$ cat config.mk
export PLATFORM = asap7
export DESIGN_NAME = gpr_wb_arb
export DESIGN_NICKNAME = d
export VERILOG_FILES = /design/src/rtl/gpr_wb_arb.sv
export SDC_FILE = /design/constraint.sdc
export NUM_CORES = 1
export LEC_CHECK = 0
export ABC_CLOCK_PERIOD_IN_PS = 425
export BUFFER_PORTS_ARGS = -buffer_cell BUFx2_ASAP7_75t_R
export CAP_MARGIN = 20
export CORE_MARGIN = 2
export CORE_UTILIZATION = 48
export CORNER = WC
export CTS_CLUSTER_SIZE = 20
export DETAILED_ROUTE_END_ITERATION = 7
export PLACE_DENSITY = 0.79
export SETUP_SLACK_MARGIN = 15.0
export SYNTH_ARGS = -nofsm -noshare
export SYNTH_HDL_FRONTEND = slang
export SYNTH_SLANG_ARGS = --single-unit
export TNS_END_PERCENT = 1
$ cat constraint.sdc
# times in ps, capacitances in fF
create_clock -name cpu_clk -period 425 [get_ports cpu_clk]
set_input_delay 106.25 -clock cpu_clk [delete_from_list [all_inputs] [get_ports cpu_clk]]
set_output_delay 106.25 -clock cpu_clk [all_outputs]
set_load 3 [all_outputs]
$ cat src/rtl/gpr_wb_arb.sv
// GPR writeback arbiter: ALU/LSU -> single register-file write port, with scoreboard.
// Define GPR_WB_RR_EN for round-robin contention; default is fixed priority with starvation override.
module gpr_wb_arb #(
  parameter int unsigned STARVE_MAX = 4
) (
  input  logic        cpu_clk,
  input  logic        cpu_rstn,
  input  logic        alu_wb_valid,
  input  logic [4:0]  alu_wb_addr,
  input  logic [31:0] alu_wb_data,
  output logic        alu_wb_ready,
  input  logic        lsu_wb_valid,
  input  logic [4:0]  lsu_wb_addr,
  input  logic [31:0] lsu_wb_data,
  output logic        lsu_wb_ready,
  output logic        gpr_wen,
  output logic [4:0]  gpr_waddr,
  output logic [31:0] gpr_wdata,
  input  logic        sb_set,
  input  logic [4:0]  sb_set_addr,
  output logic [31:0] sb_busy
);

  logic        grant_alu;
  logic        acc;
  logic [4:0]  acc_addr;
  logic [31:0] acc_data;

  logic        wen_q, wen_d;
  logic [4:0]  waddr_q, waddr_d;
  logic [31:0] wdata_q, wdata_d;
  logic [31:0] busy_q, busy_d;

`ifdef GPR_WB_RR_EN
  logic last_alu_q, last_alu_d;

  always_comb begin
    grant_alu = alu_wb_valid & ~lsu_wb_valid;
    if (alu_wb_valid && lsu_wb_valid)
      grant_alu = ~last_alu_q;
  end

  always_comb begin
    last_alu_d = last_alu_q;
    if (acc)
      last_alu_d = alu_wb_ready;
  end

  always_ff @(posedge cpu_clk or negedge cpu_rstn) begin
    if (!cpu_rstn) last_alu_q <= 1'b1;
    else           last_alu_q <= last_alu_d;
  end
`else
  localparam int CW = $clog2(STARVE_MAX + 1) + 1;
  logic [CW-1:0] cnt_q, cnt_d;

  always_comb begin
    grant_alu = alu_wb_valid & ~lsu_wb_valid;
    if (alu_wb_valid && lsu_wb_valid)
      grant_alu = (cnt_q >= CW'(STARVE_MAX));
  end

  // Saturating count of consecutive denied ALU cycles
  always_comb begin
    cnt_d = '0;
    if (alu_wb_valid && !alu_wb_ready) begin
      if (cnt_q >= CW'(STARVE_MAX)) cnt_d = cnt_q;
      else                          cnt_d = cnt_q + CW'(1);
    end
  end

  always_ff @(posedge cpu_clk or negedge cpu_rstn) begin
    if (!cpu_rstn) cnt_q <= '0;
    else           cnt_q <= cnt_d;
  end
`endif

  assign alu_wb_ready = cpu_rstn & alu_wb_valid & grant_alu;
  assign lsu_wb_ready = cpu_rstn & lsu_wb_valid & ~grant_alu;

  assign acc      = alu_wb_ready | lsu_wb_ready;
  assign acc_addr = alu_wb_ready ? alu_wb_addr : lsu_wb_addr;
  assign acc_data = alu_wb_ready ? alu_wb_data : lsu_wb_data;

  // x0 writes are consumed but never reach the register file
  always_comb begin
    wen_d   = acc && (acc_addr != 5'd0);
    waddr_d = waddr_q;
    wdata_d = wdata_q;
    if (wen_d) begin
      waddr_d = acc_addr;
      wdata_d = acc_data;
    end
  end

  always_comb begin
    busy_d = busy_q;
    if (wen_d)
      busy_d[acc_addr] = 1'b0;
    if (sb_set && sb_set_addr != 5'd0)
      busy_d[sb_set_addr] = 1'b1;
    busy_d[0] = 1'b0;
  end

  always_ff @(posedge cpu_clk or negedge cpu_rstn) begin
    if (!cpu_rstn) begin
      wen_q   <= 1'b0;
      waddr_q <= '0;
      wdata_q <= '0;
      busy_q  <= '0;
    end else begin
      wen_q   <= wen_d;
      waddr_q <= waddr_d;
      wdata_q <= wdata_d;
      busy_q  <= busy_d;
    end
  end

  assign gpr_wen   = wen_q;
  assign gpr_waddr = waddr_q;
  assign gpr_wdata = wdata_q;
  assign sb_busy   = busy_q;

endmodule

==> results of run 1 <==
-- per-layer routing --
metal  GRT usage  wire [µm]  up-vias
M2        0.1874        592     2885
M5       0.03274         92        0
M7             0          0        -
M1             -          -     2020
M6             0          0        0
M3        0.1659        810      426
M4       0.03935        238       83
-- state kept, by name (all words and copies together), names as in the netlist --
signal     flops
cnt_q          4
gpr_waddr      5
sb_busy       31
gpr_wen        1
gpr_wdata     32
-- worst max-delay path: stages, from the launching register on --
cell	delay, ps
DFFASRHQNx1	115
BUFx3	47
NAND2x2	15
NAND2x1	16
AND3x1	38
BUFx3	32
-- synth_stat cells (all sizes together) --
library cell  number
AND2               5
AND3              53
AND4               6
AND5               4
AO21              68
AO22               3
AO32               5
AOI21             22
BUF               32
DFFASRHQN         73
INV               85
NAND2             43
NAND3              2
NOR2               1
OA21              35
OA211              1
OAI21             11
OAI22              1
OR3               15
OR4                5
OR5                6
TIEHI              1
TIELO              1
XOR2               1
-- where the power goes --
group	switching, mW	leakage, nW	internal [mW]
combinational	0.105	580	0.0897
sequential	0.0248	189	0.184
clock	0.0548	33.5	0.0599
-- area by class of cell --
type                    instances  share of cell area
tie cells                      74             0.03861
well taps                      82             0.02852
inverters                      85             0.04504
flip-flops and latches         73              0.3301
repair buffers                195              0.1857
clock buffers                  13             0.02000
clock inverters                 3            0.002783
multi-input cells             287              0.3492
-- what timing repair did --
action / 4_1_cts / 5_1_grt
endpoints found under the setup margin: 21 / 63
setup buffers: 5 / 2
gates resized for setup: 23 / 27
pin swaps: 11 / 26
-- cell families after synthesis --
logic type             share of synthesized area
other                                   0.001402
flip-flops                                0.4434
AO/OA/AOI/OAI                             0.2348
buffers and inverters                     0.1082
AND/OR/NAND/NOR                           0.2098
XOR/XNOR                                0.002569
-- metrics by stage --
stage	instances	cell area, µm²	total power, mW	TNS, ps
global route	812	83.84	0.5380	-87.37
CTS	810	82.35	0.5155	-65.40
floorplan	551	65.70	0.3352	-36.48
detailed placement	789	79.30	0.4000	-749.5
finish	812	83.84	0.5187	-66.21
global placement	789	79.30	0.3970	-466.3
-- worst min-delay path by stage --
stage / slack, ps / startpoint / end / cells past startpoint
2_1_floorplan: 78 / cpu_rstn / cnt_q[0]$_DFFE_PN0P_ / 0
3_3_place_gp: 87 / gpr_waddr[4]$_DFFE_PN0P_ / gpr_waddr[4]$_DFFE_PN0P_ / 1
3_5_place_dp: 88 / gpr_waddr[4]$_DFFE_PN0P_ / gpr_waddr[4]$_DFFE_PN0P_ / 1
4_1_cts: 49 / cpu_rstn / gpr_waddr[4]$_DFFE_PN0P_ / 3
5_1_grt: 48 / cpu_rstn / gpr_waddr[4]$_DFFE_PN0P_ / 3
6_report: 52 / cpu_rstn / gpr_waddr[4]$_DFFE_PN0P_ / 3
==> metrics, run 1 <==
worst reg2reg setup slack approximately 5.8 ps; Final HPWL DP 1.401 mm; crit start category register; Crit Path Class register to output port; htree depth 3; sequential element share of the synthesized area 0.4434; Final period util 1.084; tightest hold margin 52.49 ps; first-pass GRT wire length around 2.7 mm; post-synthesis register bit count 73; reg2reg path depth 7; Worst Setup SP cnt_q[3]$_DFFE_PN0P_; I/O pin total 156; DRT iter0 DRCs roughly 110; CTS buffer count 9; Relative slew margins 0.3314; Die W between 15 and 20 µm; nets about 810; final worst slack -35.55 ps; Die Span Y 15.40 µm; fillers 673; Max clock buf depth 2; Buffers on Ports 154; vias per cell 6.667; worst-skew pair later-pin latency 90 ps; initial core utilization 0.4972; Ys Warns 1; failing checks setup timing; Register Area 27.67 µm²; area delta synth->final 34.31%; drt total wl 1.733 mm; Sink Count 73; Multi-input gate area a little under 30 µm²; largest net degree at the start of global routing 45; Synth Area per Inst 0.1303 µm²; Hold Crit Class primary input to register; Antenna diodes 0; Tot GR Track Use 0.08652; Tmin final 460.6 ps; arrival time worst endpoint 354 ps; share of cells above drive strength 1 0.3918; root buffer cell BUFx4; Setup crit end lsu_wb_ready; Max FO, Critical Path 3; Final Skew 5.227 ps; gp weighted congestion 0.5722; area leader, netlist DFFASRHQNx1; Layout Utilization 0.6678; Antenna Nets Post-Route 0; most common cell after layout, fill and taps aside BUFx2; num rows 41; final hold viol count 0; drt drc 0; status finished with violations; Final Max Tran Viols 0; Max-cap violations 0; CP Capture Type output port; leakage 802.5 nW; vias in the first global route 5,087; Final setup viols 2; f_max 2171 MHz; top cell type's share of synthesized area 0.4434; via count 5,414; Reg clk slew, reported paths 33 ps; Worst-Margin Slew 213.9 ps; die area 237.3 µm²; Synth area leaders DFFASRHQNx1, AO21x1, AND3x1; CTS tree built; Post-Synthesis Cells 479; total grt overflow 0; r2r endpoint gpr_wdata[29]$_DFFE_PN0P_; pre-CTS WS -19.23 ps; Synth cell types 32; cts hold-fix bufs 0; most frequent cells in the layout BUFx2, INVx1, DFFASRHQNx1, TIEHIx1, AO21x1; Core ar. 125.5 µm²; Netlist Area Pre-Place approximately 62 µm²; RSZ-0062 raised after global routing yes; Worst VDD drop 2.257 mV; required time of the critical path 319 ps; PwrDens between 6000 and 7000 mW/mm²; wire per inst 2.134 µm; Worst R2R Start cnt_q[2]$_DFFE_PN0P_; Detailed Routing Iterations Pass 1 4
(Power assumes the default switching activity.)
==> run 2: changes to the inputs <==
--- a/config.mk
+++ b/config.mk
@@ -8,12 +8,14 @@
 export ABC_CLOCK_PERIOD_IN_PS = 425
 export BUFFER_PORTS_ARGS = -buffer_cell BUFx2_ASAP7_75t_R
 export CAP_MARGIN = 20
+export CELL_PAD_IN_SITES_DETAIL_PLACEMENT = 0
+export CELL_PAD_IN_SITES_GLOBAL_PLACEMENT = 1
 export CORE_MARGIN = 2
-export CORE_UTILIZATION = 48
+export CORE_UTILIZATION = 36
 export CORNER = WC
 export CTS_CLUSTER_SIZE = 20
 export DETAILED_ROUTE_END_ITERATION = 7
-export PLACE_DENSITY = 0.79
+export PLACE_DENSITY_LB_ADDON = 0.1
 export SETUP_SLACK_MARGIN = 15.0
 export SYNTH_ARGS = -nofsm -noshare
 export SYNTH_HDL_FRONTEND = slang
==> run 2 against run 1 <==
Net effect:
- the run still ends with setup timing unresolved
- flip-flop and latch count stayed put
- combinational power hardly changed
- fmax is 0.45% higher
- clock skew hardly changed
- setup slack better by 2.1 ps
- utilization is 17 points lower
- die area is 24% higher
- cell area is 0.45% higher
- hold slack worse by 17 ps
==> metrics, run 2 (synthesis gave the netlist of run 1 again) <==
leakage 798.7 nW (was 802.5 nW); vias per cell 6.446 (was 6.667); initial core utilization 0.3685 (was 0.4972); Worst-Margin Slew 208.8 ps (was 213.9 ps); nets 809 (unchanged); Die W 17.17 µm (was 15.40 µm); CTS tree built (unchanged); Core ar. 169.4 µm² (was 125.5 µm²); post-route cell area 84.21 µm² (was 83.84 µm²); Worst R2R Start cnt_q[2]$_DFFE_PN0P_ (unchanged); drt total wl 1.795 mm (was 1.733 mm); final hold viol count 0 (unchanged); worst reg2reg setup slack 5 ps (was 6 ps); drt drc 0 (unchanged); Crit Path Class register to output port (unchanged); f_max 2181 MHz (was 2171 MHz); arrival time worst endpoint 352 ps (was 354 ps); status finished with violations (unchanged); Final HPWL DP 1.414 mm (was 1.401 mm); worst-skew pair later-pin latency 91 ps (was 90 ps); via count 5,324 (was 5,414); Tmin final 458.5 ps (was 460.6 ps); gp weighted congestion 0.5728 (was 0.5722); root buffer cell BUFx4 (unchanged); pre-CTS WS -36.54 ps (was -19.23 ps); Relative slew margins 0.3475 (was 0.3314); Max clock buf depth 2 (unchanged); Sink Count 73 (unchanged); post-placement cell area 79.88 µm² (was 79.30 µm²); CTS buffer count 9 (unchanged); failing checks setup timing (unchanged); Max FO, Critical Path 3 (unchanged); Final setup viols 2 (unchanged); Die Span Y 17.17 µm (was 15.40 µm); area delta synth->final 34.92% (was 34.31%); Buffers on Ports 154 (unchanged); CP max stage cell DFFASRHQNx1 (unchanged); Final Skew 5.231 ps (was 5.227 ps); Detailed Routing Iterations Pass 1 4 (unchanged); largest net degree at the start of global routing 68 (was 45); Antenna Nets Post-Route 0 (unchanged); required time of the critical path 319 ps (about the same); first-pass GRT wire length 2.774 mm (was 2.701 mm); most frequent cells in the layout BUFx2, INVx1, DFFASRHQNx1, TIEHIx1, AO21x1 (unchanged); reg2reg path depth 7 (unchanged); vias in the first global route 4,993 (was 5,087); Final period util 1.079 (was 1.084); Max-cap violations 0 (unchanged); CP Capture Type output port (unchanged); Reg clk slew, reported paths 34 ps (was 33 ps); share of cells above drive strength 1 0.3959 (was 0.3918); final worst slack -33.47 ps (was -35.55 ps); num rows 48 (was 41); wire per inst 2.173 µm (was 2.134 µm); r2r endpoint gpr_wdata[14]$_DFFE_PN0P_ (was gpr_wdata[29]$_DFFE_PN0P_); Antenna diodes 0 (unchanged); total grt overflow 0 (unchanged); die area 294.7 µm² (was 237.3 µm²); RSZ-0062 raised after global routing yes (unchanged); most used cell, CP BUFx3 (unchanged); DRT iter0 DRCs 163 (was 113); max reg flops 32 (unchanged); crit start category register (unchanged); Final Max Tran Viols 0 (unchanged); Hold Crit Class primary input to asynchronous set/reset pin (was primary input to register); htree depth 3 (unchanged); max incr delay on CP 116 ps (was 115 ps); worst path cell trace BUFx3, NAND2x2, NAND2x1, AND3x1, BUFx3 (unchanged); PwrDens 6098 mW/mm² (was 6187 mW/mm²); Tot GR Track Use 0.07358 (was 0.08652); Worst VDD drop 1.874 mV (was 2.257 mV); I/O pin total 156 (unchanged); most common cell after layout, fill and taps aside BUFx2 (unchanged)
## run 2: changes by cell type in the layout (fill, tap and decap cells not counted), moves of 3 or more
cell     change
BUFx6f       +4
BUFx3        -4
NAND2x1      -3
BUFx2        +3
NAND2x2      +3
## run 2: worst max-delay path by stage
stage	start	endpoint	cells after the start	slack, ps
5_1_grt	cnt_q[3]$_DFFE_PN0P_	lsu_wb_ready	5	-56
6_report	cnt_q[3]$_DFFE_PN0P_	lsu_wb_ready	5	-33
2_1_floorplan	alu_wb_addr[2]	gpr_wdata[0]$_DFFE_PN0P_	7	-3
3_5_place_dp	alu_wb_addr[3]	gpr_wdata[8]$_DFFE_PN0P_	6	-37
3_3_place_gp	alu_wb_addr[3]	gpr_wdata[5]$_DFFE_PN0P_	6	-28
4_1_cts	cnt_q[3]$_DFFE_PN0P_	lsu_wb_ready	5	-39
## run 2: worst max-delay path, delay by kind of cell (launching register included)
kind | cells | cell delay, ps
and+or+nand+nor | 3 | 66
buffers and inverters | 2 | 78
DFF | 1 | 116
## run 2: metal layers
metal | wire length (µm) | track usage | vias to the layer above
M1 | - | - | 2020
M2 | 652 | 0.1531 | 2877
M3 | 838 | 0.1408 | 329
M4 | 189 | 0.03403 | 96
M5 | 115 | 0.03292 | 2
M6 | 0 | 0 | 0
M7 | 0 | 0 | -
## run 2: layout make-up
cell class                 instances  area [µm²]
sequential                        73       27.67
fill                             956       85.15
clock buffer                      15       1.691
tie                               74       3.237
timing repair buffer             195       15.50
tap                               96       2.799
clock inverter                     1     0.08748
multi-input combinational        287       29.45
inverter                          85       3.776
## run 2: power breakdown
group          internal (mW)  switching (mW)
clock                 0.0560          0.0543
combinational         0.0906           0.104
sequential             0.184          0.0237
## run 2: timing repair
| action | CTS | global route |
|---|---|---|
| endpoints found under the hold margin | 2 | 0 |
| cloned | 0 | 0 |
| pin swaps | 21 | 18 |
| setup buffers | 5 | 0 |
| resized for setup | 42 | 11 |
| hold buffers | 1 | 0 |
| setup endpoints to repair | 26 | 68 |
## run 2: through the flow
stage | hold WS (ps) | TNS [ps] | util | power [mW] | cells
after floorplan | 78.00 | -36.48 | - | 0.3352 | 551
after global placement | 86.48 | -653.9 | 0.4717 | 0.3991 | 804
after detailed placement | 85.27 | -882.0 | 0.4717 | 0.4001 | 804
after CTS | 32.39 | -75.60 | 0.4948 | 0.5167 | 826
after global routing | 28.19 | -309.1 | 0.4972 | 0.5353 | 826
final | 35.84 | -62.01 | 0.4972 | 0.5135 | 826
